<file path="src/rtl/fft4_stream.sv">
// fft4_stream: streaming radix-4 DFT. Loads four complex samples, computes
// all four bins in a single cycle, then drains them in order k=0..3 under a
// valid/ready handshake on each side.
// Optional build macro FFT4_STREAM_INVERSE_EN adds the 'inv' port, which
// selects an unscaled inverse transform, captured once per frame on a0.
module fft4_stream #(
  parameter int W = 16
) (
  input  logic                clk,
  input  logic                rst_n,
`ifdef FFT4_STREAM_INVERSE_EN
  input  logic                inv,
`endif
  input  logic                in_valid,
  output logic                in_ready,
  input  logic signed [W-1:0] in_re,
  input  logic signed [W-1:0] in_im,
  output logic                out_valid,
  input  logic                out_ready,
  output logic signed [W+1:0] out_re,
  output logic signed [W+1:0] out_im,
  output logic [1:0]          out_idx,
  output logic                out_last
);

  localparam int XW = W + 2;

  typedef enum logic [1:0] {LOAD, CALC, DRAIN} state_t;

  state_t               state_reg, state_next;
  logic                 armed_reg;      // low for the cycle right after reset
  logic [1:0]           load_cnt_reg;
  logic [1:0]           drain_idx_reg;
  logic signed [W-1:0]  a_re_reg [4];
  logic signed [W-1:0]  a_im_reg [4];
  logic signed [XW-1:0] g_re_reg [4];
  logic signed [XW-1:0] g_im_reg [4];
  logic signed [XW-1:0] g_re_next [4];
  logic signed [XW-1:0] g_im_next [4];
  logic signed [XW-1:0] x_re [4];
  logic signed [XW-1:0] x_im [4];
  logic                 in_fire, out_fire;
`ifdef FFT4_STREAM_INVERSE_EN
  logic                 inv_reg;
`endif

  assign in_fire  = in_valid & in_ready;
  assign out_fire = out_valid & out_ready;

  // State register and the post-reset arming flag.
  always_ff @(posedge clk) begin
    if (!rst_n) begin
      state_reg <= LOAD;
      armed_reg <= 1'b0;
    end else begin
      state_reg <= state_next;
      armed_reg <= 1'b1;
    end
  end

  // Next-state decode and handshake flags.
  always_comb begin
    state_next = state_reg;
    in_ready   = 1'b0;
    out_valid  = 1'b0;
    case (state_reg)
      LOAD: begin
        in_ready = armed_reg;
        if (in_valid && armed_reg && load_cnt_reg == 2'd3) state_next = CALC;
      end
      CALC: state_next = DRAIN;
      DRAIN: begin
        out_valid = 1'b1;
        if (out_ready && drain_idx_reg == 2'd3) state_next = LOAD;
      end
      default: state_next = LOAD;
    endcase
  end

  // Sample capture in arrival order; the counter wraps to 0 on the fourth accept.
  always_ff @(posedge clk) begin
    if (!rst_n) begin
      load_cnt_reg <= 2'd0;
      for (int i = 0; i < 4; i++) begin
        a_re_reg[i] <= '0;
        a_im_reg[i] <= '0;
      end
    end else if (in_fire) begin
      load_cnt_reg           <= load_cnt_reg + 2'd1;
      a_re_reg[load_cnt_reg] <= in_re;
      a_im_reg[load_cnt_reg] <= in_im;
    end
  end

`ifdef FFT4_STREAM_INVERSE_EN
  // Direction is latched on the a0 handshake and held for the whole frame.
  always_ff @(posedge clk) begin
    if (!rst_n) begin
      inv_reg <= 1'b0;
    end else if (in_fire && load_cnt_reg == 2'd0) begin
      inv_reg <= inv;
    end
  end
`endif

  // Sign-extend every operand so all sums and differences are exact.
  generate
    for (genvar gi = 0; gi < 4; gi++) begin : g_ext
      assign x_re[gi] = {{2{a_re_reg[gi][W-1]}}, a_re_reg[gi]};
      assign x_im[gi] = {{2{a_im_reg[gi][W-1]}}, a_im_reg[gi]};
    end
  endgenerate

  // Two-stage radix-2 butterflies; the -j twiddle is a re/im swap with negation.
  always_comb begin
    logic signed [XW-1:0] b0_re, b0_im, b1_re, b1_im;
    logic signed [XW-1:0] b2_re, b2_im, b3_re, b3_im;
    b0_re = x_re[0] + x_re[2];
    b0_im = x_im[0] + x_im[2];
    b1_re = x_re[0] - x_re[2];
    b1_im = x_im[0] - x_im[2];
    b2_re = x_re[1] + x_re[3];
    b2_im = x_im[1] + x_im[3];
    b3_re = x_re[1] - x_re[3];
    b3_im = x_im[1] - x_im[3];
    g_re_next[0] = b0_re + b2_re;
    g_im_next[0] = b0_im + b2_im;
    g_re_next[1] = b1_re + b3_im;
    g_im_next[1] = b1_im - b3_re;
    g_re_next[2] = b0_re - b2_re;
    g_im_next[2] = b0_im - b2_im;
    g_re_next[3] = b1_re - b3_im;
    g_im_next[3] = b1_im + b3_re;
`ifdef FFT4_STREAM_INVERSE_EN
    // Inverse differs from forward only in the sign of the odd twiddle.
    if (inv_reg) begin
      g_re_next[1] = b1_re - b3_im;
      g_im_next[1] = b1_im + b3_re;
      g_re_next[3] = b1_re + b3_im;
      g_im_next[3] = b1_im - b3_re;
    end
`endif
  end

  // Bin registers load during CALC; the drain index advances per output handshake.
  always_ff @(posedge clk) begin
    if (!rst_n) begin
      drain_idx_reg <= 2'd0;
      for (int i = 0; i < 4; i++) begin
        g_re_reg[i] <= '0;
        g_im_reg[i] <= '0;
      end
    end else begin
      if (state_reg == CALC) begin
        for (int i = 0; i < 4; i++) begin
          g_re_reg[i] <= g_re_next[i];
          g_im_reg[i] <= g_im_next[i];
        end
      end
      if (out_fire) drain_idx_reg <= drain_idx_reg + 2'd1;
    end
  end

  // Output data is forced to zero whenever no bin is being presented.
  always_comb begin
    out_re   = '0;
    out_im   = '0;
    out_idx  = 2'd0;
    out_last = 1'b0;
    if (out_valid) begin
      out_re   = g_re_reg[drain_idx_reg];
      out_im   = g_im_reg[drain_idx_reg];
      out_idx  = drain_idx_reg;
      out_last = (drain_idx_reg == 2'd3);
    end
  end

endmodule
</file>
<file path="config.mk">
export PLATFORM = asap7
export DESIGN_NAME = fft4_stream
export DESIGN_NICKNAME = d
export VERILOG_FILES = /design/src/rtl/fft4_stream.sv
export SDC_FILE = /design/constraint.sdc
export NUM_CORES = 1
export LEC_CHECK = 0
export ABC_CLOCK_PERIOD_IN_PS = 1560
export BUFFER_PORTS_ARGS = -buffer_cell BUFx2_ASAP7_75t_R
export CAP_MARGIN = 20
export CORE_UTILIZATION = 50
export CORNER = TC
export CTS_BUF_LIST = BUFx16f_ASAP7_75t_R
export CTS_CLUSTER_SIZE = 40
export DETAILED_ROUTE_END_ITERATION = 10
export GPL_ROUTABILITY_DRIVEN = 0
export PLACE_DENSITY = 0.69
export SLEW_MARGIN = 20
export SYNTH_ARGS = -nofsm -noshare
export SYNTH_HDL_FRONTEND = slang
export SYNTH_SLANG_ARGS = --single-unit
</file>
<file path="constraint.sdc">
# times in ps, capacitances in fF
create_clock -name clk -period 1560 [get_ports clk]
set_clock_uncertainty 10 [all_clocks]
set_input_delay 312 -clock clk [delete_from_list [all_inputs] [get_ports clk]]
set_output_delay 312 -clock clk [all_outputs]
set_load 1 [all_outputs]
</file>
==> results of run 1 <==
cells by family after synthesis:
family | after synthesis | share of synthesized area, %
and+or+nand+nor | 676 | 18.32
xor gates and xnor gates | 314 | 14.95
buffers and inverters | 452 | 7.268
adders and majority gates | 241 | 10.41
AOI/OAI and AO/OA | 727 | 25.17
DFF | 277 | 23.88
Yosys cell counts (76+ instances only):
cell type	instances
INVx1	304
DFFHQNx1	277
XNOR2x2	221
NAND2x1	193
MAJx2	191
AO21x1	182
OA211x2	145
BUFx2	128
AND3x1	119
OA21x2	101
AND2x2	97
OR2x2	88
OAI22x1	79
XOR2x2	79
AO22x1	76
report_power, final:
part,internal (mW),switching (mW)
logic,0.198,0.196
registers,0.216,0.00631
clock network,0.0864,0.0801
total,0.500,0.282
worst max path at each step:
stage	slack, ps	to	from
after floorplan	884	g_im_reg[3][16]$_SDFFCE_PN0P_	a_re_reg[3][0]$_DFFE_PP_
after global placement	799	g_re_reg[3][16]$_SDFFCE_PN0P_	a_im_reg[3][1]$_DFFE_PP_
after detailed placement	794	g_re_reg[3][16]$_SDFFCE_PN0P_	a_im_reg[3][1]$_DFFE_PP_
after CTS	764	out_im[2]	register
after global routing	746	out_im[2]	register
final	761	out_im[2]	register
metrics by stage:
stage               power (mW)  hold WS, ps  util (%)  instance area, um2
floorplan               0.5705        40.46         -               338.2
global placement        0.6170        42.34     50.67               341.1
detailed placement      0.6205        42.54     50.67               341.1
CTS                     0.7808        42.52     51.71               348.2
global route            0.8031        43.55     51.76               348.4
finish                  0.7824        42.16     51.76               348.4
area by class of cell:
| type | instances | area [um2] |
|---|---|---|
| clock inverter | 10 | 0.9331 |
| fill | 3453 | 324.8 |
| clock buffer | 19 | 6.094 |
| multi-input combinational | 1958 | 232.9 |
| sequential | 277 | 80.80 |
| timing repair buffer | 92 | 7.232 |
| tap | 241 | 7.028 |
| inverter | 307 | 13.47 |
per-layer routing:
metal  up-vias  routed length [um]
M7           -                   0
M6           0                   0
M5           2                 144
M4         126                1032
M3        1619                3753
M2       13680                3277
M1        9096                   -
placed cells by master, fill, tap and decap left out, drive strengths merged, types with 80 or more instances in the layout:
| cell type | instances |
|---|---|
| AO21 | 183 |
| AND3 | 119 |
| BUF | 111 |
| DFFHQN | 277 |
| OR2 | 88 |
| INV | 316 |
| OA21 | 101 |
| OA211 | 145 |
| NAND2 | 194 |
| AND2 | 97 |
| XOR2 | 80 |
| MAJ | 192 |
| XNOR2 | 234 |
worst max-delay path, stage by stage, from the launching register on:
cell      delay (ps)
DFFHQNx3         142
BUFx3            110
NAND2x1           18
OA211x2           44
OA21x2            28
BUFx2             21
==> reports/results.txt, run 1 <==
Worst Setup End Kind: output port
CP arrival: 477 ps
Synth async-reset ratio: 0%
Status: finished clean
Die Y: 28.01 um
Critical Path RT: 1238 ps
FF+latch count, synth: 277
Crit path max fanout: 70
Slew HR: 20.37%
Tightest Pin Transition: 254.8 ps
CP Launch Type: register
Fin. max-slew vios: 0
Number of diodes: 0
Setup ws final: 761.5 ps
Critical path class: register to output port
Max Cap Viol: 0
Syn_nets: 2,772
Synth cell types: 50
Postcts setup bufs: 0
DRT antenna net count: 0
Largest net degree at the start of global routing: 80
M3 Use GR: 23.27%
DRC viols: 0
Fraction of layout cells with a size suffix above 1: 40.67%
Overall die width: 28.01 um
Initial Util: 50.24%
Via-to-Cell Ratio: 8.444
R2R depth: 17
Initial DRC Count: 692
Hold Startpoint: g_im_reg[3][15]$_SDFFCE_PN0P_
Hold depth: 1
Worst hold path type: register to register
Total die area: 784.4 um2
Endpoints failing setup: 0
First-pass GRT wire length: 12.12 mm
Top cell type's share of synthesized area: 23.88%
Post-cts resize count: 0
Period utilization: 51.19%
Synth area leader: DFFHQNx1
Area growth from synthesis to layout: 3.026%
CTS buffer count: 17
Total GRT Usage: 12.13%
CORE AREA: 673.2 um2
Syn Area/Cell: 0.1259 um2
VDD IR max: 0.001278 V
Tmin final: 798.5 ps
Leakage: 333.5 nW
Clk root buf: BUFx16f
Fin Setup TNS: 0 ps
Fmax: 1.252 GHz
Site Rows: 96
Post-Syn Area: 338.2 um2
Drt pass-1 iters: 4
DP Worst Slack: 794.3 ps
Synth Instances: 2,687
Flop-to-flop setup slack: 776 ps
Bufs on Longest Clock Path: 3
Reg2reg end: g_re_reg[3][16]$_SDFFCE_PN0P_
H-tree depth: 1
Worst hold endpoint: g_im_reg[3][15]$_SDFFCE_PN0P_
Buffers on Ports: 76
Finished Layout Cells: 2,904
Synth warnings: 1
RSZ-0062 raised after global routing: no
Clk sinks: 277
Reg-to-Reg Start: a_im_reg[3][1]$_DFFE_PP_
Vias in the first global route: 21,010
Detailed-placement wirelength estimate: 6.357 mm
Hold buffer count at cts: 0
Via count: 24,520
Placed cells: 2,873
GR peak layer: M2
M4 usage: 3.302%
Post-Route WL: 8.207 mm
GR Util M2: 31.02%
Hold Vio Cnt, Final: 0
IO Pins: 77
Total gr overflow: 0
CTS tree: built
Synth Flop Type: DFFHQNx1
# nets final: 2,738
Dominant cells by area after synthesis: DFFHQNx1, XNOR2x2, MAJx2
Power Density: 2245 nW/um2
Worst skew pair latency: 73 ps
Routed WL per cell: 2.826 um
Sequential cell area fraction in the yosys report: 23.88%
Worst-path clk slew: 18 ps
No activity file was read; power rests on OpenSTA's default activity.
==> run 2: changes to the inputs <==
- ABC_CLOCK_PERIOD_IN_PS: 1560 -> 770
- clock period: 1560 -> 770 ps (I/O delays scaled with it)
==> run 2 against run 1 <==
Against the previous run: register-to-register slack got worse by 730 ps; sequential share of layout area decreased by 0.066 points; sequential power increased by 100%; cell count increased by 0.38%; core utilization increased by 0.15 points; sequential cell count unchanged; worst setup slack got worse by 720 ps; global-route usage decreased by 0.27 points; die area unchanged; hold slack improved by 0.21 ps; wire length decreased by 1.8%; critical path type is now register to register; largest power group unchanged.
==> reports/results.txt, run 2 (synthesized netlist as in run 1, its figures left out) <==
Status: finished clean
CORE AREA: 673.2 um2 (unchanged)
Fmax: 1.374 GHz
Slew HR: 22.48% (+2.1 points)
Routed length on M4: 903 um (-13%)
Fin. max-slew vios: 0 (unchanged)
DRT antenna net count: 0 (unchanged)
Crit path max fanout: 4 (-94%)
CTS tree: built
Fin Setup TNS: 0 ps (unchanged)
Fraction of layout cells with a size suffix above 1: 40.91% (+0.24 points)
CP arrival: 784 ps (+308 ps)
P_sw: 0.5559 mW (+97%)
Total GRT Usage: 11.85% (-0.27 points)
Clock power frac: 22.0% (+0.7 points)
CP Launch Type: register
H-tree depth: 1 (unchanged)
Endpoints failing setup: 0 (unchanged)
Max Cap Viol: 0 (unchanged)
Via-to-Cell Ratio: 8.384 (-0.70%)
Worst hold path type: register to register
Clk root buf: BUFx16f
CTS buffer count: 18 (+1)
Post-cts resize count: 0 (unchanged)
Most frequent cells in the layout: INVx1, DFFHQNx1, XNOR2x2
Site Rows: 96 (unchanged)
Worst-path clk slew: 18 ps (about the same)
Reg2reg end: g_im_reg[3][16]$_SDFFCE_PN0P_
Total die area: 784.4 um2 (unchanged)
Seq pwr share: 28.6% (+0.2 points)
Power Total: 1.579 mW (+100%)
WL M3: 3.850 mm (+2.6%)
Critical path class: register to register
Period utilization: 94.54%
Placed inst area: 341.8 um2 (+0.20%)
Tmin final: 728.0 ps
Critical Path RT: 826 ps (-412 ps)
Buffers on Ports: 76 (unchanged)
Total gr overflow: 0 (unchanged)
Clk sinks: 277 (unchanged)
Area growth from synthesis to layout: 3.320%
Final Cell Area: 349.4 um2 (+0.28%)
RSZ-0062 raised after global routing: no
Detailed-placement wirelength estimate: 6.333 mm (-0.39%)
Pint: 1.022 mW (+100%)
Sw Share: 35.22% (-0.81 points)
Post-Route WL: 8.058 mm (-1.8%)
Routed WL per cell: 2.764 um (-2.2%)
Drt pass-1 iters: 4 (unchanged)
Largest net degree at the start of global routing: 74 (-7.5%)
R2R depth: 19 (+2)
Initial DRC Count: 593 (-14%)
Flop-to-flop setup slack: 42 ps (-733 ps)
Tightest Pin Transition: 248.1 ps (-6.775 ps)
Commonest non-fill, non-tap cell in the layout: INVx1
Bufs on Longest Clock Path: 3 (unchanged)
Hold buffer count at cts: 0 (unchanged)
VDD IR max: 0.002010 V (+57%)
M2 Routed Length: 3.204 mm (-2.2%)
Hold Startpoint: g_re_reg[2][2]$_SDFFCE_PN0P_
Die Y: 28.01 um (unchanged)
Part of the power in combinational logic: 49.5% (-0.8 points)
Power Density: 4518 nW/um2 (+100%)
Hold Vio Cnt, Final: 0 (unchanged)
Initial Util: 50.24% (unchanged)
Via count: 24,440 (-0.33%)
Reg-to-Reg Start: a_re_reg[3][0]$_DFFE_PP_
IO Pins: 77 (unchanged)
Worst hold endpoint: g_re_reg[2][2]$_SDFFCE_PN0P_
Worst skew pair latency: 75 ps (+2 ps)
Vias in the first global route: 21,150 (+0.68%)
Hold depth: 1 (unchanged)
DRC viols: 0 (unchanged)
# nets final: 2,747 (+0.33%)
Number of diodes: 0 (unchanged)
Worst Setup End Kind: register
Overall die width: 28.01 um (unchanged)
First-pass GRT wire length: 11.93 mm (-1.6%)
Leakage: 335.9 nW (+0.71%)
run 2: per-stage QoR:
stage,hold WS (ps),setup WS [ps],utilization [%],instances
after floorplan,40.46,94.21,-,2687
after global routing,43.82,15.30,51.90,2915
after global placement,41.71,12.02,50.77,2879
after detailed placement,42.61,5.146,50.77,2879
final,42.36,42.03,51.90,2915
after CTS,42.61,47.97,51.86,2913
run 2: power groups by stage:
stage / Combinational, mW / Clock [mW] / Sequential, mW
after floorplan: 0.696 / 0 / 0.460
after global placement: 0.771 / 0 / 0.465
after detailed placement: 0.777 / 0 / 0.465
final: 0.781 / 0.347 / 0.451
after CTS: 0.778 / 0.348 / 0.452
after global routing: 0.810 / 0.360 / 0.451
run 2: critical path, cell delays in order (launching register included):
cell and delay (ps):
DFFHQNx1 66, INVx1 23, AND2x2 25, FAx1 106, FAx1 42, INVx1 24, FAx1 32, FAx1 38
INVx1 14, MAJx2 28, MAJx2 30, OA21x2 26, MAJx2 32, OA21x2 31, AOI221x1 19, AOI221x1 28
MAJx2 36, MAJx2 30, FAx1 45, AO22x1 31
run 2: timing repair:
item | in CTS | in global routing
endpoints found under the setup margin | 1 | 0
hold endpoints to repair | 0 | 0
setup buffers | 2 | 0
run 2: worst max path at each step:
stage,end,startpoint,depth (start not counted),slack (ps)
after floorplan,g_im_reg[3][16]$_SDFFCE_PN0P_,a_re_reg[3][0]$_DFFE_PP_,19,94
after global placement,g_re_reg[3][16]$_SDFFCE_PN0P_,a_im_reg[3][0]$_DFFE_PP_,18,12
after detailed placement,g_re_reg[3][16]$_SDFFCE_PN0P_,a_im_reg[3][0]$_DFFE_PP_,18,5
after CTS,g_im_reg[3][16]$_SDFFCE_PN0P_,a_re_reg[3][0]$_DFFE_PP_,19,48
after global routing,g_im_reg[3][16]$_SDFFCE_PN0P_,a_re_reg[3][0]$_DFFE_PP_,19,15
final,g_im_reg[3][16]$_SDFFCE_PN0P_,a_re_reg[3][0]$_DFFE_PP_,19,42
run 2: final cells by class:
| type | instances | area [um2] |
|---|---|---|
| clock buffers | 20 | 6.415 |
| clock inverters | 12 | 0.7436 |
| fillers | 3489 | 323.8 |
| inverters | 307 | 13.47 |
| multi-input cells | 1958 | 232.9 |
| flip-flops and latches | 277 | 80.80 |
| well taps | 241 | 7.028 |
| repair buffers | 100 | 8.106 |
run 2: routing by layer:
metal,track usage [%],up-vias,part of all wire [%]
M7,0,-,0
M3,23.73,1433,48
M5,1.206,4,1.2
M2,30.07,13800,40
M4,2.534,93,11
M1,-,9114,-
M6,0,0,0.012
==> run 3: changes to the inputs <==
- ABC_CLOCK_PERIOD_IN_PS: 770 -> 884
- REMOVE_ABC_BUFFERS: default -> 1
- clock period: 770 -> 884 ps (I/O delays scaled with it)
==> run 3 against run 2 <==
Against the previous run: via count down 2.4%; register-to-register slack better by 100 ps; cell count about the same; clock-buffer cell count unchanged; power down 13%; wire length down 9.3%; critical path depth down 2; core utilization up 0.052 points; first-iteration DRC count down 6.1%; critical path type unchanged; largest cell class unchanged.
==> reports/results.txt, run 3 (synthesized netlist as in run 1, its figures left out) <==
Reg2reg end: g_re_reg[3][16]$_SDFFCE_PN0P_
Hold Startpoint: g_im_reg[3][15]$_SDFFCE_PN0P_
Hold Vio Cnt, Final: 0 (unchanged)
Family with the most delay on the worst path: adder cells
H-tree depth: 1 (unchanged)
Via-to-Cell Ratio: 8.189 (-2.3%)
Clk root buf: BUFx16f
First-pass GRT wire length: 11.16 mm (-6.5%)
Critical Path RT: 939 ps (+113 ps)
Worst path cell trace: INVx1 > FAx1 > INVx1 > FAx1 > FAx1 > FAx1 > MAJx2 > MAJx2 > MAJx2 > MAJx2 > OA31x2 > OA21x2 > OA21x2 > MAJx2 > MAJx2 > FAx1 > AO22x1
Post-Route WL: 7.312 mm (-9.3%)
# nets final: 2,746 (-0.036%)
Power Density: 3919 nW/um2 (-13%)
GR Util M2: 26.18% (-3.9 points)
Clk sinks: 277 (unchanged)
Placed cells: 2,882 (+0.10%)
Status: finished clean
Commonest non-fill, non-tap cell in the layout: INVx1
Critical path class: register to register
Fraction of layout cells with a size suffix above 1: 40.89% (about the same)
Layout Utilization: 51.96% (+0.052 points)
Fin. max-slew vios: 0 (unchanged)
R2R depth: 17 (-2)
Area growth from synthesis to layout: 3.423%
Post-cts resize count: 0 (unchanged)
CP arrival: 796 ps (+12 ps)
Postcts setup bufs: 0 (-2)
Hold buffer count at cts: 0 (unchanged)
IO Pins: 77 (unchanged)
M2 Routed Length: 2.897 mm (-9.6%)
Routed WL per cell: 2.509 um (-9.2%)
Worst hold endpoint: g_im_reg[3][15]$_SDFFCE_PN0P_
Reg-to-Reg Start: a_im_reg[3][1]$_DFFE_PP_
Period utilization: 83.78% (-11 points)
Worst-path clk slew: 17 ps (about the same)
Routed length on M4: 581 um (-36%)
Slew HR: 26.32% (+3.8 points)
Initial Util: 50.24% (unchanged)
Max Cap Viol: 0 (unchanged)
WL M3: 3.755 mm (-2.5%)
# fillers: 3,467 (-0.63%)
Endpoints failing setup: 0 (unchanged)
Worst path slowest cell: FAx1
Site Rows: 96 (unchanged)
RSZ-0062 raised after global routing: no
Hold depth: 1 (unchanged)
Drt pass-1 iters: 4 (unchanged)
Total GRT Usage: 10.76% (-1.1 points)
Overall die width: 28.01 um (unchanged)
Fmax: 1.350 GHz (-1.7%)
DRT antenna net count: 0 (unchanged)
Total gr overflow: 0 (unchanged)
Worst hold path type: register to register
Most frequent cells in the layout: INVx1, DFFHQNx1, XNOR2x2
Tightest Pin Transition: 235.8 ps (-12.26 ps)
Critical Path Max Stage Delay: 108 ps (+2 ps)
VDD IR max: 0.001542 V (-23%)
Via count: 23,860 (-2.4%)
Bufs on Longest Clock Path: 3 (unchanged)
CTS tree: built
CTS buffer count: 18 (unchanged)
CP Launch Type: register
Worst Setup End Kind: register
Detailed-placement wirelength estimate: 5.651 mm (-11%)
M3 Use GR: 23.29% (-0.44 points)
Worst skew pair latency: 75 ps (about the same)
CORE AREA: 673.2 um2 (unchanged)
Vias in the first global route: 21,060 (-0.41%)
Largest net degree at the start of global routing: 69 (-6.8%)
M4 usage: 1.240% (-1.3 points)
Number of diodes: 0 (unchanged)
Die Y: 28.01 um (unchanged)
Total die area: 784.4 um2 (unchanged)
Flop-to-flop setup slack: 143 ps (+101 ps)
Crit path max fanout: 5 (+1)
DP Worst Slack: 141.7 ps (+136.6 ps)
Fin Setup TNS: 0 ps (unchanged)
Tmin final: 740.6 ps (+12.65 ps)
Initial DRC Count: 557 (-6.1%)
Finished Layout Cells: 2,914 (-0.034%)
Worst Path Buf+Inv: 2 (-1)
Buffers on Ports: 76 (unchanged)
GR peak layer: M2
Leakage: 335.8 nW (about the same)
Setup ws final: 143.4 ps (+101.4 ps)
Crit-path most repeated cell: MAJx2
DRC viols: 0 (unchanged)
-- run 3: cell types whose count changed in the layout (fill, tap and decap cells not counted) --
cell / delta
CKINVDCx5p33: +1
INVx2: -4
INVx3: +1
INVx6: +1
BUFx10: -2
BUFx6f: +5
BUFx3: -4
INVx5: +1
-- run 3: metal layers --
metal / share of wire (%) / up-vias
M7: 0 / -
M5: 1.1 / 0
M2: 40 / 13490
M1: - / 9111
M3: 51 / 1187
M4: 7.9 / 71
M6: 0 / 0
-- run 3: report_power, final --
part / leakage [nW] / internal, mW / switching [mW]
combinational: 264 / 0.350 / 0.320
clock: 11.2 / 0.161 / 0.147
sequential: 60.9 / 0.381 / 0.0115
total: 336 / 0.892 / 0.478
-- run 3: area by class of cell --
cell class	count	area, um2	area share (%)
multi-input combinational	1958	232.9	66.57
sequential	277	80.80	23.10
timing repair buffer	99	8.077	2.309
tap	241	7.028	2.009
inverter	307	13.47	3.851
clock inverter	12	1.123	0.3210
clock buffer	20	6.415	1.834
-- run 3: worst max-delay path by stage --
stage,start,end,slack (ps),cells after the start
6_report,a_im_reg[3][1]$_DFFE_PP_,g_re_reg[3][16]$_SDFFCE_PN0P_,143,17
5_1_grt,a_im_reg[3][1]$_DFFE_PP_,g_re_reg[3][16]$_SDFFCE_PN0P_,114,17
4_1_cts,a_im_reg[3][1]$_DFFE_PP_,g_re_reg[3][16]$_SDFFCE_PN0P_,134,17
3_5_place_dp,a_im_reg[3][1]$_DFFE_PP_,g_re_reg[3][16]$_SDFFCE_PN0P_,142,17
3_3_place_gp,a_im_reg[3][1]$_DFFE_PP_,g_re_reg[3][16]$_SDFFCE_PN0P_,144,17
2_1_floorplan,register,out_re[1],102,2
-- run 3: worst reg2reg max path, delay by kind of cell, from the launching register on --
| family | cells | stage delay (ps) |
|---|---|---|
| adder cells (fa/ha/maj) | 11 | 455 |
| AO/OA/AOI/OAI | 4 | 114 |
| buffers and inverters | 2 | 81 |
| flip-flops | 1 | 72 |
-- run 3: through the flow --
| stage | area (um2) | hold WS, ps | total power, mW |
|---|---|---|---|
| 3_3_place_gp | 341.7 | 41.99 | 1.068 |
| 4_1_cts | 349.8 | 42.14 | 1.374 |
| 2_1_floorplan | 327.1 | 40.46 | 0.9983 |
| 6_report | 349.8 | 41.90 | 1.371 |
| 3_5_place_dp | 342.3 | 42.16 | 1.075 |
| 5_1_grt | 349.8 | 43.70 | 1.410 |
